==> src/rtl/pipeline_pkg.sv <==
// pipeline_pkg: opcodes, control-field layout and MEM-stage state shared by the pipeline.
package pipeline_pkg;
  localparam int DATA_W = 16;
  localparam int REG_W = 5;
  localparam int CTRL_VALID = 4;
  localparam int CTRL_OP_MSB = 3;
  localparam logic [3:0] OP_NOP = 4'h0;
  localparam logic [3:0] OP_MOV = 4'h1;
  localparam logic [3:0] OP_ADD = 4'h2;
  localparam logic [3:0] OP_SUB = 4'h3;
  localparam logic [3:0] OP_AND = 4'h4;
  localparam logic [3:0] OP_OR = 4'h5;
  localparam logic [3:0] OP_XOR = 4'h6;
  localparam logic [3:0] OP_SLL = 4'h7;
  localparam logic [3:0] OP_SRL = 4'h8;
  localparam logic [3:0] OP_SLT = 4'h9;
  localparam logic [3:0] OP_LUI = 4'hA;
  localparam logic [3:0] OP_BEQ = 4'hB;
  localparam logic [3:0] OP_LOAD = 4'hC;
  localparam logic [3:0] OP_JMP = 4'hD;
  localparam logic [3:0] OP_STORE = 4'hE;
  localparam logic [3:0] OP_HALT = 4'hF;
  typedef enum logic {ST_IDLE, ST_BUSY} mem_state_t;
  function automatic logic is_mem_op(input logic [CTRL_VALID:0] ctrl);
    return ctrl[CTRL_VALID] && (ctrl[CTRL_OP_MSB:0] == OP_LOAD || ctrl[CTRL_OP_MSB:0] == OP_STORE);
  endfunction
endpackage

==> src/rtl/mem_watchdog.sv <==
// mem_watchdog: counts BUSY cycles without ack and flags the cycle that must force completion.
module mem_watchdog #(
  parameter int unsigned CYCLES = 16
) (
  input  logic clk,
  input  logic rst_n,
  input  logic busy,
  input  logic ack,
  output logic expire
);
  localparam int W = $clog2(CYCLES + 1);
  localparam logic [W-1:0] LAST = W'(CYCLES - 1);
  logic [W-1:0] cnt;
  // Idle clears the count, so every BUSY entry starts from zero.
  always_ff @(posedge clk or negedge rst_n)
    if (!rst_n) cnt <= '0;
    else cnt <= !busy ? '0 : (ack ? cnt : cnt + 1'b1);
  assign expire = busy && cnt == LAST;
endmodule

==> src/rtl/memory_stage.sv <==
// memory_stage: pipeline MEM stage; ALU ops retire in one cycle, LOAD/STORE via req/ack port.
// Optional access timeout enabled by defining MEM_TIMEOUT_EN.
module memory_stage
  import pipeline_pkg::*;
#(
  parameter int unsigned MEM_TIMEOUT_CYCLES = 16
) (
  input  logic              clk,
  input  logic              rst_n,
  input  logic [4:0]        control_in,
  input  logic [DATA_W-1:0] result_in,
  input  logic [DATA_W-1:0] store_data_in,
  input  logic [REG_W-1:0]  dest_index_in,
  input  logic              write_en_in,
  output logic              stall,
  output logic              mem_req,
  output logic              mem_we,
  output logic [DATA_W-1:0] mem_addr,
  output logic [DATA_W-1:0] mem_wdata,
  input  logic [DATA_W-1:0] mem_rdata,
  input  logic              mem_ack,
  output logic              wb_valid,
  output logic              wb_write_en,
  output logic [REG_W-1:0]  wb_dest,
  output logic [DATA_W-1:0] wb_data,
  output logic              mem_err
);
  mem_state_t state, state_next;
  logic [REG_W-1:0] dest_q;
  logic is_mem, is_store, accept_mem, finish, expire, timed_out;
  assign is_mem = is_mem_op(control_in);
  assign is_store = control_in[CTRL_OP_MSB:0] == OP_STORE;
`ifdef MEM_TIMEOUT_EN
  mem_watchdog #(.CYCLES(MEM_TIMEOUT_CYCLES)) u_watchdog (
    .clk(clk),
    .rst_n(rst_n),
    .busy(state == ST_BUSY),
    .ack(mem_ack),
    .expire(expire)
  );
`else
  logic [31:0] unused_timeout_cycles;
  assign unused_timeout_cycles = 32'(MEM_TIMEOUT_CYCLES);
  assign expire = 1'b0;
`endif
  // An ack in the expiry cycle wins, so the access completes normally.
  assign timed_out = expire && !mem_ack;
  always_ff @(posedge clk or negedge rst_n)
    if (!rst_n) state <= ST_IDLE;
    else state <= state_next;
  always_comb begin
    state_next = state;
    stall = 1'b0;
    accept_mem = 1'b0;
    finish = 1'b0;
    if (state == ST_IDLE) begin
      stall = is_mem;
      accept_mem = is_mem;
      state_next = is_mem ? ST_BUSY : ST_IDLE;
    end else begin
      finish = mem_ack || expire;
      stall = !finish;
      state_next = finish ? ST_IDLE : ST_BUSY;
    end
  end
  always_ff @(posedge clk or negedge rst_n)
    if (!rst_n) begin
      mem_req <= 1'b0;
      mem_we <= 1'b0;
      mem_addr <= '0;
      mem_wdata <= '0;
      dest_q <= '0;
      wb_valid <= 1'b0;
      wb_write_en <= 1'b0;
      wb_dest <= '0;
      wb_data <= '0;
      mem_err <= 1'b0;
    end else begin
      wb_valid <= 1'b0;
      if (accept_mem) begin
        mem_req <= 1'b1;
        mem_we <= is_store;
        mem_addr <= result_in;
        mem_wdata <= store_data_in;
        dest_q <= dest_index_in;
      end else if (finish) begin
        mem_req <= 1'b0;
        wb_valid <= 1'b1;
        wb_dest <= dest_q;
        wb_write_en <= !mem_we && !timed_out;
        wb_data <= (mem_we || timed_out) ? mem_addr : mem_rdata;
        mem_err <= mem_err || timed_out;
      end else if (state == ST_IDLE && control_in[CTRL_VALID]) begin
        wb_valid <= 1'b1;
        wb_dest <= dest_index_in;
        wb_write_en <= write_en_in;
        wb_data <= result_in;
      end
    end
endmodule

==> config.mk <==
export PLATFORM = ihp-sg13g2
export DESIGN_NAME = memory_stage
export DESIGN_NICKNAME = d
export VERILOG_FILES = /design/src/rtl/pipeline_pkg.sv /design/src/rtl/mem_watchdog.sv /design/src/rtl/memory_stage.sv
export SDC_FILE = /design/constraint.sdc
export NUM_CORES = 1
export LEC_CHECK = 0
export ABC_CLOCK_PERIOD_IN_PS = 1300
export BUFFER_PORTS_ARGS = -buffer_cell sg13g2_buf_1
export CAP_MARGIN = 40
export CORE_ASPECT_RATIO = 1.4
export CORE_UTILIZATION = 51
export CTS_CLUSTER_SIZE = 7
export DETAILED_ROUTE_END_ITERATION = 8
export GPL_TIMING_DRIVEN = 0
export PLACE_DENSITY_LB_ADDON = 0.3
export SLEW_MARGIN = 10
export SYNTH_ARGS = -nofsm -noshare
export SYNTH_HDL_FRONTEND = slang
export SYNTH_SLANG_ARGS = --single-unit
export TNS_END_PERCENT = 20
==> constraint.sdc <==
create_clock -name clk -period 1.3 [get_ports clk]
set_input_delay 0.13 -clock clk [delete_from_list [all_inputs] [get_ports clk]]
set_output_delay 0.13 -clock clk [all_outputs]
set_load 0.01 [all_outputs]
==> ihp-sg13g2_excerpts/config.mk <==
# Some lines of ihp-sg13g2/config.mk
# A value set with ?= is a default, which the design's own settings replace.
export DONT_USE_CELLS += \
sg13g2_lgcp_1 \
sg13g2_sighold \
sg13g2_slgcp_1 \
sg13g2_dfrbp_2
export MIN_ROUTING_LAYER    ?= Metal2
export MAX_ROUTING_LAYER    ?= Metal5
==> ihp-sg13g2_excerpts/tech.lef <==
# Some lines of ihp-sg13g2/lef/sg13g2_tech.lef
LAYER Metal1
  TYPE ROUTING ;
  DIRECTION HORIZONTAL ;
  PITCH 0.42 ;
  WIDTH 0.16 ;
END Metal1
LAYER Metal2
  TYPE ROUTING ;
  DIRECTION VERTICAL ;
  PITCH 0.48 ;
  WIDTH 0.20 ;
END Metal2
LAYER Metal3
  TYPE ROUTING ;
  DIRECTION HORIZONTAL ;
  PITCH 0.42 ;
  WIDTH 0.20 ;
END Metal3
LAYER Metal4
  TYPE ROUTING ;
  DIRECTION VERTICAL ;
  PITCH 0.48 ;
  WIDTH 0.20 ;
END Metal4
LAYER Metal5
  TYPE ROUTING ;
  DIRECTION HORIZONTAL ;
  PITCH 0.42 ;
  WIDTH 0.20 ;
END Metal5
# Some lines of ihp-sg13g2/lef/sg13g2_stdcell.lef
SITE CoreSite
  CLASS CORE ;
  SIZE 0.48 BY 3.78 ;
END CoreSite
==> ihp-sg13g2_excerpts/setRC.tcl <==
# Some lines of ihp-sg13g2/setRC.tcl
# Resistance in kohm and capacitance in pF, per um of wire. Final timing uses extracted values instead.
set_layer_rc -layer Metal2 -resistance 2.53519E-03 -capacitance 1.69121E-04
set_layer_rc -layer Metal3 -resistance 1.54329E-03 -capacitance 1.82832E-04
set_layer_rc -layer Metal4 -resistance 6.31424E-04 -capacitance 1.66454E-04
set_layer_rc -layer Metal5 -resistance 6.84051E-04 -capacitance 8.57431E-05
set_wire_rc -signal -resistance 2.07259E-03 -capacitance 1.73072E-04
set_wire_rc -clock -resistance 2.48603E-03 -capacitance 1.44812E-04
==> ihp-sg13g2_excerpts/cells.lib <==
/* Excerpt of the cell library that the flow read, with its values unchanged. Cells: for some kinds
   of gate, the type with the most instances after synthesis. Some cells of the worst setup path
   after synthesis are included. Delay tables are given for some arcs of that path, cut to the rows
   and columns near its slews and loads. Of an arc's conditions, only those that set its delay on
   the path are kept. Further tables are examples, with their first few index points only. Other
   cells, attributes and tables are omitted. */
/* ihp-sg13g2/lib/sg13g2_stdcell_typ_1p20V_25C.lib */
library (sg13g2_stdcell_typ_1p20V_25C) {
  delay_model : table_lookup;
  capacitive_load_unit (1,pf);
  leakage_power_unit : "1pW";
  time_unit : "1ns";
  voltage_unit : "1V";
  input_threshold_pct_fall : 50;
  input_threshold_pct_rise : 50;
  nom_temperature : 25;
  nom_voltage : 1.2;
  output_threshold_pct_fall : 50;
  output_threshold_pct_rise : 50;
  slew_lower_threshold_pct_fall : 20;
  slew_lower_threshold_pct_rise : 20;
  slew_upper_threshold_pct_fall : 80;
  slew_upper_threshold_pct_rise : 80;
  operating_conditions (sg13g2_stdcell_typ_1p20V_25C) {
    process : 1;
    temperature : 25;
    voltage : 1.2;
  }
  lu_table_template (TIMING_DELAY_7x7ds1) {
    variable_1 : input_net_transition;
    variable_2 : total_output_net_capacitance;
  }
  power_lut_template (passive_POWER_7x1ds1) {
    variable_1 : input_transition_time;
  }
  cell (sg13g2_a221oi_1) {
    area : 14.5152;
    cell_leakage_power : 157.856;
    pin (Y) {
      direction : "output";
      function : "!((A1*A2)+(B1*B2)+C1)";
    }
    pin (A1) {
      direction : "input";
      capacitance : 0.00296655;
      rise_capacitance : 0.00294125;
      fall_capacitance : 0.00299185;
    }
    pin (A2) {
      direction : "input";
      capacitance : 0.00300247;
      rise_capacitance : 0.00305076;
      fall_capacitance : 0.00295419;
    }
    pin (B1) {
      direction : "input";
      capacitance : 0.00292453;
      rise_capacitance : 0.00291621;
      fall_capacitance : 0.00293285;
    }
    pin (B2) {
      direction : "input";
      capacitance : 0.00302059;
      rise_capacitance : 0.00308525;
      fall_capacitance : 0.00295594;
    }
    pin (C1) {
      direction : "input";
      capacitance : 0.0028559;
      rise_capacitance : 0.00293337;
      fall_capacitance : 0.00277843;
    }
  }
  cell (sg13g2_and3_1) {
    area : 12.7008;
    cell_leakage_power : 146.662;
    pin (X) {
      direction : "output";
      function : "(A*B*C)";
    }
    pin (A) {
      direction : "input";
      capacitance : 0.00253572;
      rise_capacitance : 0.0025286;
      fall_capacitance : 0.00254283;
    }
    pin (B) {
      direction : "input";
      capacitance : 0.00251441;
      rise_capacitance : 0.00255653;
      fall_capacitance : 0.00247229;
    }
    pin (C) {
      direction : "input";
      capacitance : 0.00252248;
      rise_capacitance : 0.00257661;
      fall_capacitance : 0.00246835;
    }
  }
  cell (sg13g2_buf_8) {
    area : 23.5872;
    pin (X) {
      direction : "output";
      function : "A";
      timing () {
        related_pin : "A";
        timing_sense : positive_unate;
        timing_type : combinational;
        cell_rise (TIMING_DELAY_7x7ds1) {
          index_1 ("0.0186, 0.0966");
          index_2 ("0.001, 0.1872");
          values ( \
            "0.0558704, 0.128711", \
            "0.0936785, 0.167695" \
          );
        }
      }
    }
    pin (A) {
      direction : "input";
      capacitance : 0.00856578;
      rise_capacitance : 0.00870885;
      fall_capacitance : 0.00842272;
    }
  }
  cell (sg13g2_dfrbpq_1) {
    area : 48.9888;
    cell_leakage_power : 510.516;
    pin (Q) {
      direction : "output";
      function : "IQ";
      timing () {
        related_pin : "CLK";
        timing_sense : non_unate;
        timing_type : rising_edge;
        cell_fall (TIMING_DELAY_7x7ds1) {
          index_1 ("0.0186, 0.0966");
          index_2 ("0.001, 0.0234, 0.039");
          values ( \
            "0.154285, 0.209118, 0.243731", \
            "0.191894, 0.246853, 0.281603" \
          );
        }
      }
    }
    pin (CLK) {
      direction : "input";
      capacitance : 0.00276968;
      rise_capacitance : 0.00296935;
      fall_capacitance : 0.00253673;
      internal_power () {
        rise_power (passive_POWER_7x1ds1) {
          index_1 ("0.0186, 0.0966, 0.174");
          values ( \
            "0.0110468, 0.0106605, 0.0106869" \
          );
        }
      }
    }
    pin (D) {
      direction : "input";
      capacitance : 0.00141962;
      rise_capacitance : 0.00140953;
      fall_capacitance : 0.00142972;
    }
    pin (RESET_B) {
      direction : "input";
      capacitance : 0.00508666;
      rise_capacitance : 0.00509659;
      fall_capacitance : 0.00507838;
    }
    ff (IQ,IQN) {
      clear : "RESET_B'";
      clocked_on : "CLK";
      next_state : "D";
    }
  }
  cell (sg13g2_mux2_1) {
    area : 18.144;
    cell_leakage_power : 246.339;
    pin (X) {
      direction : "output";
      function : "(!S*A0)+(S*A1)";
      timing () {
        related_pin : "S";
        timing_sense : negative_unate;
        timing_type : combinational;
        when : "(A0 * !A1)";
        cell_fall (TIMING_DELAY_7x7ds1) {
          index_1 ("0.0186, 0.0966");
          index_2 ("0.001, 0.0234");
          values ( \
            "0.138607, 0.204684", \
            "0.171992, 0.237997" \
          );
        }
      }
    }
    pin (A0) {
      direction : "input";
      capacitance : 0.00278055;
      rise_capacitance : 0.00282301;
      fall_capacitance : 0.00273808;
    }
    pin (A1) {
      direction : "input";
      capacitance : 0.00288461;
      rise_capacitance : 0.0029269;
      fall_capacitance : 0.00284232;
    }
    pin (S) {
      direction : "input";
      capacitance : 0.00505031;
      rise_capacitance : 0.00509659;
      fall_capacitance : 0.00500403;
    }
  }
  cell (sg13g2_nor2b_2) {
    area : 12.7008;
    pin (Y) {
      direction : "output";
      function : "!(A+!B_N)";
      timing () {
        related_pin : "A";
        timing_sense : negative_unate;
        timing_type : combinational;
        cell_rise (TIMING_DELAY_7x7ds1) {
          index_1 ("0.0186, 0.0966");
          index_2 ("0.001, 0.0468, 0.078");
          values ( \
            "0.0307219, 0.166918, 0.257092", \
            "0.0513053, 0.202243, 0.292557" \
          );
        }
      }
      timing () {
        related_pin : "B_N";
        timing_sense : positive_unate;
        timing_type : combinational;
        cell_rise (TIMING_DELAY_7x7ds1) {
          index_1 ("0.0186, 0.0966, 0.174");
          index_2 ("0.001, 0.0468");
          values ( \
            "0.0785573, 0.213982", \
            "0.116584, 0.252127", \
            "0.14183, 0.278166" \
          );
        }
      }
    }
    pin (A) {
      direction : "input";
      capacitance : 0.00567165;
      rise_capacitance : 0.00582798;
      fall_capacitance : 0.00551533;
    }
    pin (B_N) {
      direction : "input";
      capacitance : 0.00268047;
      rise_capacitance : 0.00272502;
      fall_capacitance : 0.00263592;
    }
  }
  cell (sg13g2_or3_1) {
    area : 12.7008;
    cell_leakage_power : 121.923;
    pin (X) {
      direction : "output";
      function : "(A+B+C)";
    }
    pin (A) {
      direction : "input";
      capacitance : 0.00259423;
      rise_capacitance : 0.00260481;
      fall_capacitance : 0.00258366;
    }
    pin (B) {
      direction : "input";
      capacitance : 0.00252763;
      rise_capacitance : 0.00256438;
      fall_capacitance : 0.00249088;
    }
    pin (C) {
      direction : "input";
      capacitance : 0.00240308;
      rise_capacitance : 0.00249939;
      fall_capacitance : 0.00230678;
    }
  }
}
== Yosys cells after proc, flatten, opt, wreduce, memory -nomap -nowiden ==
Index checks and enable logic that the tools add are counted.
Word-level totals
  bits in registers: 63
Cells by class
  reduce and logical (&&, ||, !) cells: 8
  equal/unequal tests: 2
  multiplexer cells: 18
  bitwise gates (word level): 2
Operators with widths (count)
  two-way mux 16 bit: 3
  two-way mux 1 bit: 13
  two-way mux 5 bit: 2
  == test 4 bit (second input constant): 2
  nonzero test 2 bit: 2
  logical AND 1 bit: 2
  zero test 1 bit: 2
  inverter 1 bit: 2
  AND reduction 2 bit: 1
  logical OR 1 bit: 1

== Logic depth before layout (Yosys ltp) ==
  depth in word-level cells: 6
  depth in mapped cells: 7

== Least setup slack after synthesis ==
Ideal clock, no wire load.
  path type: register to register
  from: reg state
  to: reg mem_we
  slack: 0.362 ns
  required time: 1.178 ns
  stages on the path, launching flop included: 8
  period minus slack after synthesis: 0.938 ns
  arrival time: 0.816 ns
  setup time: 0.122 ns
  cells stage by stage: dfrbpq_1 > buf_8 > nor2b_2 > buf_8 > nor2b_2 > buf_8 > buf_16 > mux2_1
Between the ends
  word-level cells in the longest chain between the ends: 1
Ends and longest elaborated chain
  start: declaration: line memory_stage.sv:28  | mem_state_t state, state_next;
  start signal: assignment: line memory_stage.sv:50  | else state <= state_next;
  two-way mux 1 bit: line memory_stage.sv:56  | if (state == ST_IDLE) begin
  end signal: assignment: line memory_stage.sv:82  | mem_we <= is_store;
  end: declaration: line memory_stage.sv:17  | output logic mem_we,
No other way between the ends.
A chain may end at the register's enable or synchronous reset.

== Worst setup path after layout ==
  from: reg state
  to: reg dest_q[1]
Between the ends
  word-level cells in the longest chain between the ends: 1
Ends and longest elaborated chain
  two-way mux 1 bit: line memory_stage.sv:56
  end signal: assignment: line memory_stage.sv:85  | dest_q <= dest_index_in;
  end: declaration: line memory_stage.sv:29  | logic [REG_W-1:0] dest_q;
No other way between the ends.

== Cells and area after synthesis, for the excerpt's cell types ==
Cells by type
  dfrbpq_1: count 63, area of all instances 3086.3 µm²
  mux2_1: count 38, area of all instances 689.5 µm²
  a221oi_1: count 22, area of all instances 319.3 µm²
  and3_1: count 22, area of all instances 279.4 µm²
  or3_1: count 22, area of all instances 279.4 µm²
  buf_8: count 3, area of all instances 70.8 µm²
  nor2b_2: count 2, area of all instances 25.4 µm²
  types not in the excerpt (13): count 108, area of all instances 1003.4 µm²
  total: count 280, area of all instances 5753.5 µm²

== Slew, load and delay along the worst setup path after synthesis ==
Ideal clock, no wire load.
Start of the path
  path type: register to register
  clock arrival at the launching flip-flop: 0.0000 ns
Arcs
  dfrbpq_1: pins CLK to Q, edge in and out rise to fall, input transition 0.0000 ns, fanout 1, output load 0.0084 pF, cell delay 0.1635 ns
  buf_8: pins A to X, edge in and out fall to fall, input transition 0.0358 ns, fanout 8, output load 0.0270 pF, cell delay 0.0804 ns
  nor2b_2: pins A to Y, edge in and out fall to rise, input transition 0.0262 ns, fanout 1, output load 0.0087 pF, cell delay 0.0559 ns
  buf_8: pins A to X, edge in and out rise to rise, input transition 0.0548 ns, fanout 10, output load 0.0259 pF, cell delay 0.0832 ns
  nor2b_2: pins B_N to Y, edge in and out rise to rise, input transition 0.0280 ns, fanout 1, output load 0.0087 pF, cell delay 0.1059 ns
  buf_8: pins A to X, edge in and out rise to rise, input transition 0.0599 ns, fanout 4, output load 0.0693 pF, cell delay 0.1028 ns
  buf_16: pins A to X, edge in and out rise to rise, input transition 0.0488 ns, fanout 10, output load 0.0510 pF, cell delay 0.0805 ns
  mux2_1: pins S to X, edge in and out rise to fall, input transition 0.0279 ns, fanout 1, output load 0.0014 pF, cell delay 0.1438 ns
End of the path
  arrival time: 0.8162 ns
  required time: 1.1778 ns
  slack: 0.3616 ns

==> impl_metrics.toml <==
[run_status]
outcome = "finished with violations"
violations = "max-fanout violations"

[worst_setup_path]
crit_type = "reg2reg"
critPathMaxFanout = 8
cp-end-kind = "flip-flop"
worst_setup_path_start_kind = "flip-flop"
required_ns = 1.51
rrSetupSlack_ns = 0.08
crit_arrival_ns = 1.43

[power]
ir_worst_vdd_mv = 6.34
p_leak_nw = 247
power_density_mw_per_mm2 = 726
power.total_mw = 5.69

[routing]
vias = 2846
firstDrtPassIters = 4
wl_per_cell_um = 29.1
viasPerCell = 5.80
wirelength_mm = 14.3
antenna_left = 0
route.detailed.drc = 0
first_iter_violations = 131

[synthesis]
synth-xor-area-share_pct = 0
synthSimpleGateAreaFrac_pct = 16.5
synth_cell_types = 20
synth_comb_area_leader = "simple AND/OR/NAND/NOR gates"
synth-compound-area-share_pct = 8.51
synth_nets = 342
muxShareOfSynthArea_pct = 12.0
ys_seq_elements = 63
avgSynthCellArea_um2 = 20.5
syn_inst = 280
syn_area_mm2 = 0.00575
yosysSeqAreaShare_pct = 53.6
yosys_warnings = 1

[sta]
relSlewSlack_pct = 90.5
worstMarginPinSlew_ns = 0.238
period_share_pct = 93.7
max_freq_mhz = 821
setup_ws_ns = 0.0819
drv_fanout = 1
hold_viol = 0
finClkSkew_ns = 0.00295
final.min_clock_period_ns = 1.22
setup_viol = 0
maxSlewViolCount = 0

[placement]
routabilityCongestion = 0.547
port_buffers = 118
preCtsSetupSlack_ns = -0.229
dp_hpwl_mm = 10.8

[global_routing]
first_global_vias = 2898
grt_use_metal3_pct = 13.9
grt_overflow = 0
grt.busiest_layer = "Metal2"
grt_pass1_wl_mm = 21.3
grt_util_metal4_pct = 0
grt_max_degree = 17
antenna_found_initial = 0
track_usage_pct = 10.0
grt_util_metal2_pct = 28.2

[finish]
antennaDiodeCount = 0
final_nets = 554
fillers = 477
layout-drive-gt1-share_pct = 8.35
syn_to_final_growth_pct = 36.2

[clock_network]
cts_buffers = 17
clk_latency_ns = 0.33
clock-root-buffer = "buf_4"
cts.clk_slew.worst_paths_ns = 0.03
cts_sinks = 63
clockBufferDepth = 2
htree_levels = 4
cts_tree = "done"

[run]
drv_cap = 0

[die]
die_y_um = 161
num_io_pins = 121
die_width_um = 125
tap_cells = 0
initial_utilization_pct = 53.3
design.die.area_mm2 = 0.0200
core_mm2 = 0.0108
rows = 32

[hold_path]
min_path_type = "in2reg"
-- metrics by stage --
| stage | hold slack, ns | instances | util [%] | instance area [µm²] | TNS [ns] |
|---|---|---|---|---|---|
| 2_1_floorplan | 0.227 | 280 | - | 5750 | 0 |
| 3_3_place_gp | 0.298 | 398 | 61.2 | 6610 | -34.84 |
| 3_5_place_dp | 0.302 | 432 | 63.5 | 6860 | -5.85 |
| 4_1_cts | 0.00183 | 488 | 72.4 | 7820 | -0.0303 |
| 5_1_grt | 0.00219 | 491 | 72.6 | 7840 | -0.0131 |
| 6_report | 0.0190 | 491 | 72.6 | 7840 | 0 |
-- worst max-delay path, cell delays in order, from the launching register on --
cell,delay [ns]
dfrbpq_2,0.20
nor2b_2,0.08
nor2b_2,0.14
buf_8,0.10
buf_1,0.11
buf_16,0.09
buf_2,0.16
mux2_1,0.20
-- report_power, final --
group | internal, mW | switching, mW
Clock | 0.927 | 0.535
Combinational | 0.512 | 0.477
Sequential | 3.11 | 0.137
Total | 4.55 | 1.15
-- registers in the layout, indices dropped and copies added (netlist names) --
signal / cells
wb_valid: 1
dest_q: 5
wb_dest: 5
mem_we: 1
mem_wdata: 16
mem_addr: 16
wb_write_en: 1
wb_data: 16
state: 1
mem_req: 1
-- per-layer routing --
| metal | share of wire, % | up-vias | routed length (µm) |
|---|---|---|---|
| Metal1 | - | 1451 | - |
| Metal2 | 57 | 1322 | 8100 |
| Metal3 | 40 | 73 | 5740 |
| Metal4 | 3.2 | 0 | 464 |
| Metal5 | 0 | - | 0 |
-- layout by cell type, fill, tap and decap left out, drive strengths merged, types with 6 or more instances in the layout --
cell         synthesis  final
and2                 6      6
nand2b              18     18
nand2               17     17
a21oi               16     16
buf                 27    201
dfrbpq              63     63
a221oi              22     22
or3                 22     22
mux2                38     38
and3                22     22
dlygate4sd3          0     36
inv                 22     23
-- final cells by class --
class                   count  area [µm²]  share of cell area [%]
tie cells                   1        7.26                  0.0926
flip-flops and latches     63        3090                    39.4
repair buffers            196        1780                    22.7
plain buffers              24         319                    4.07
multi-input cells         167        2130                    27.2
clock buffers              17         392                    5.00
clock inverters             1        5.44                  0.0694
inverters                  22         120                    1.53
-- cells in the mapped netlist --
cell	number	area share, %
a21o_1	2	0.44
a21oi_1	16	2.5
a221oi_1	22	5.6
and2_1	6	0.95
and3_1	22	4.9
buf_1	12	1.5
buf_16	4	3.2
buf_2	8	1.3
buf_8	3	1.2
dfrbpq_1	63	54
inv_1	22	2.1
mux2_1	38	12
nand2_1	16	2.0
nand2_2	1	0.19
nand2b_1	18	2.8
nand3b_1	1	0.22
nor2_1	1	0.13
nor2b_2	2	0.44
or3_1	22	4.9
tielo	1	0.13
-- cells by family (layout without fill, tap and decap cells) --
logic type | count (synthesis) | in the layout
AND/OR/NAND/NOR | 89 | 89
flip-flops | 63 | 63
multiplexers | 38 | 38
other | 1 | 1
buffers and inverters | 49 | 260
AO/OA/AOI/OAI | 40 | 40
-- worst paths after layout --
check                                    from      endpoint  cells after the start
worst max-delay path                    state     dest_q[1]                      7
worst min-delay path            result_in[11]  mem_addr[11]                      2
worst max register to register          state     dest_q[1]                      7
worst min register to register        mem_req       mem_req                      1
max in group asynchronous               rst_n     dest_q[2]                      5
min in group asynchronous               rst_n   wb_data[14]                      3
-- what timing repair did --
action,in CTS,in global routing
setup buffers,8,1
endpoints found under the setup margin,39,30
resized for setup,8,5
hold buffers,31,5
hold endpoints to repair,31,5
cloned,0,0
No activity file was read; power rests on OpenSTA's default activity.
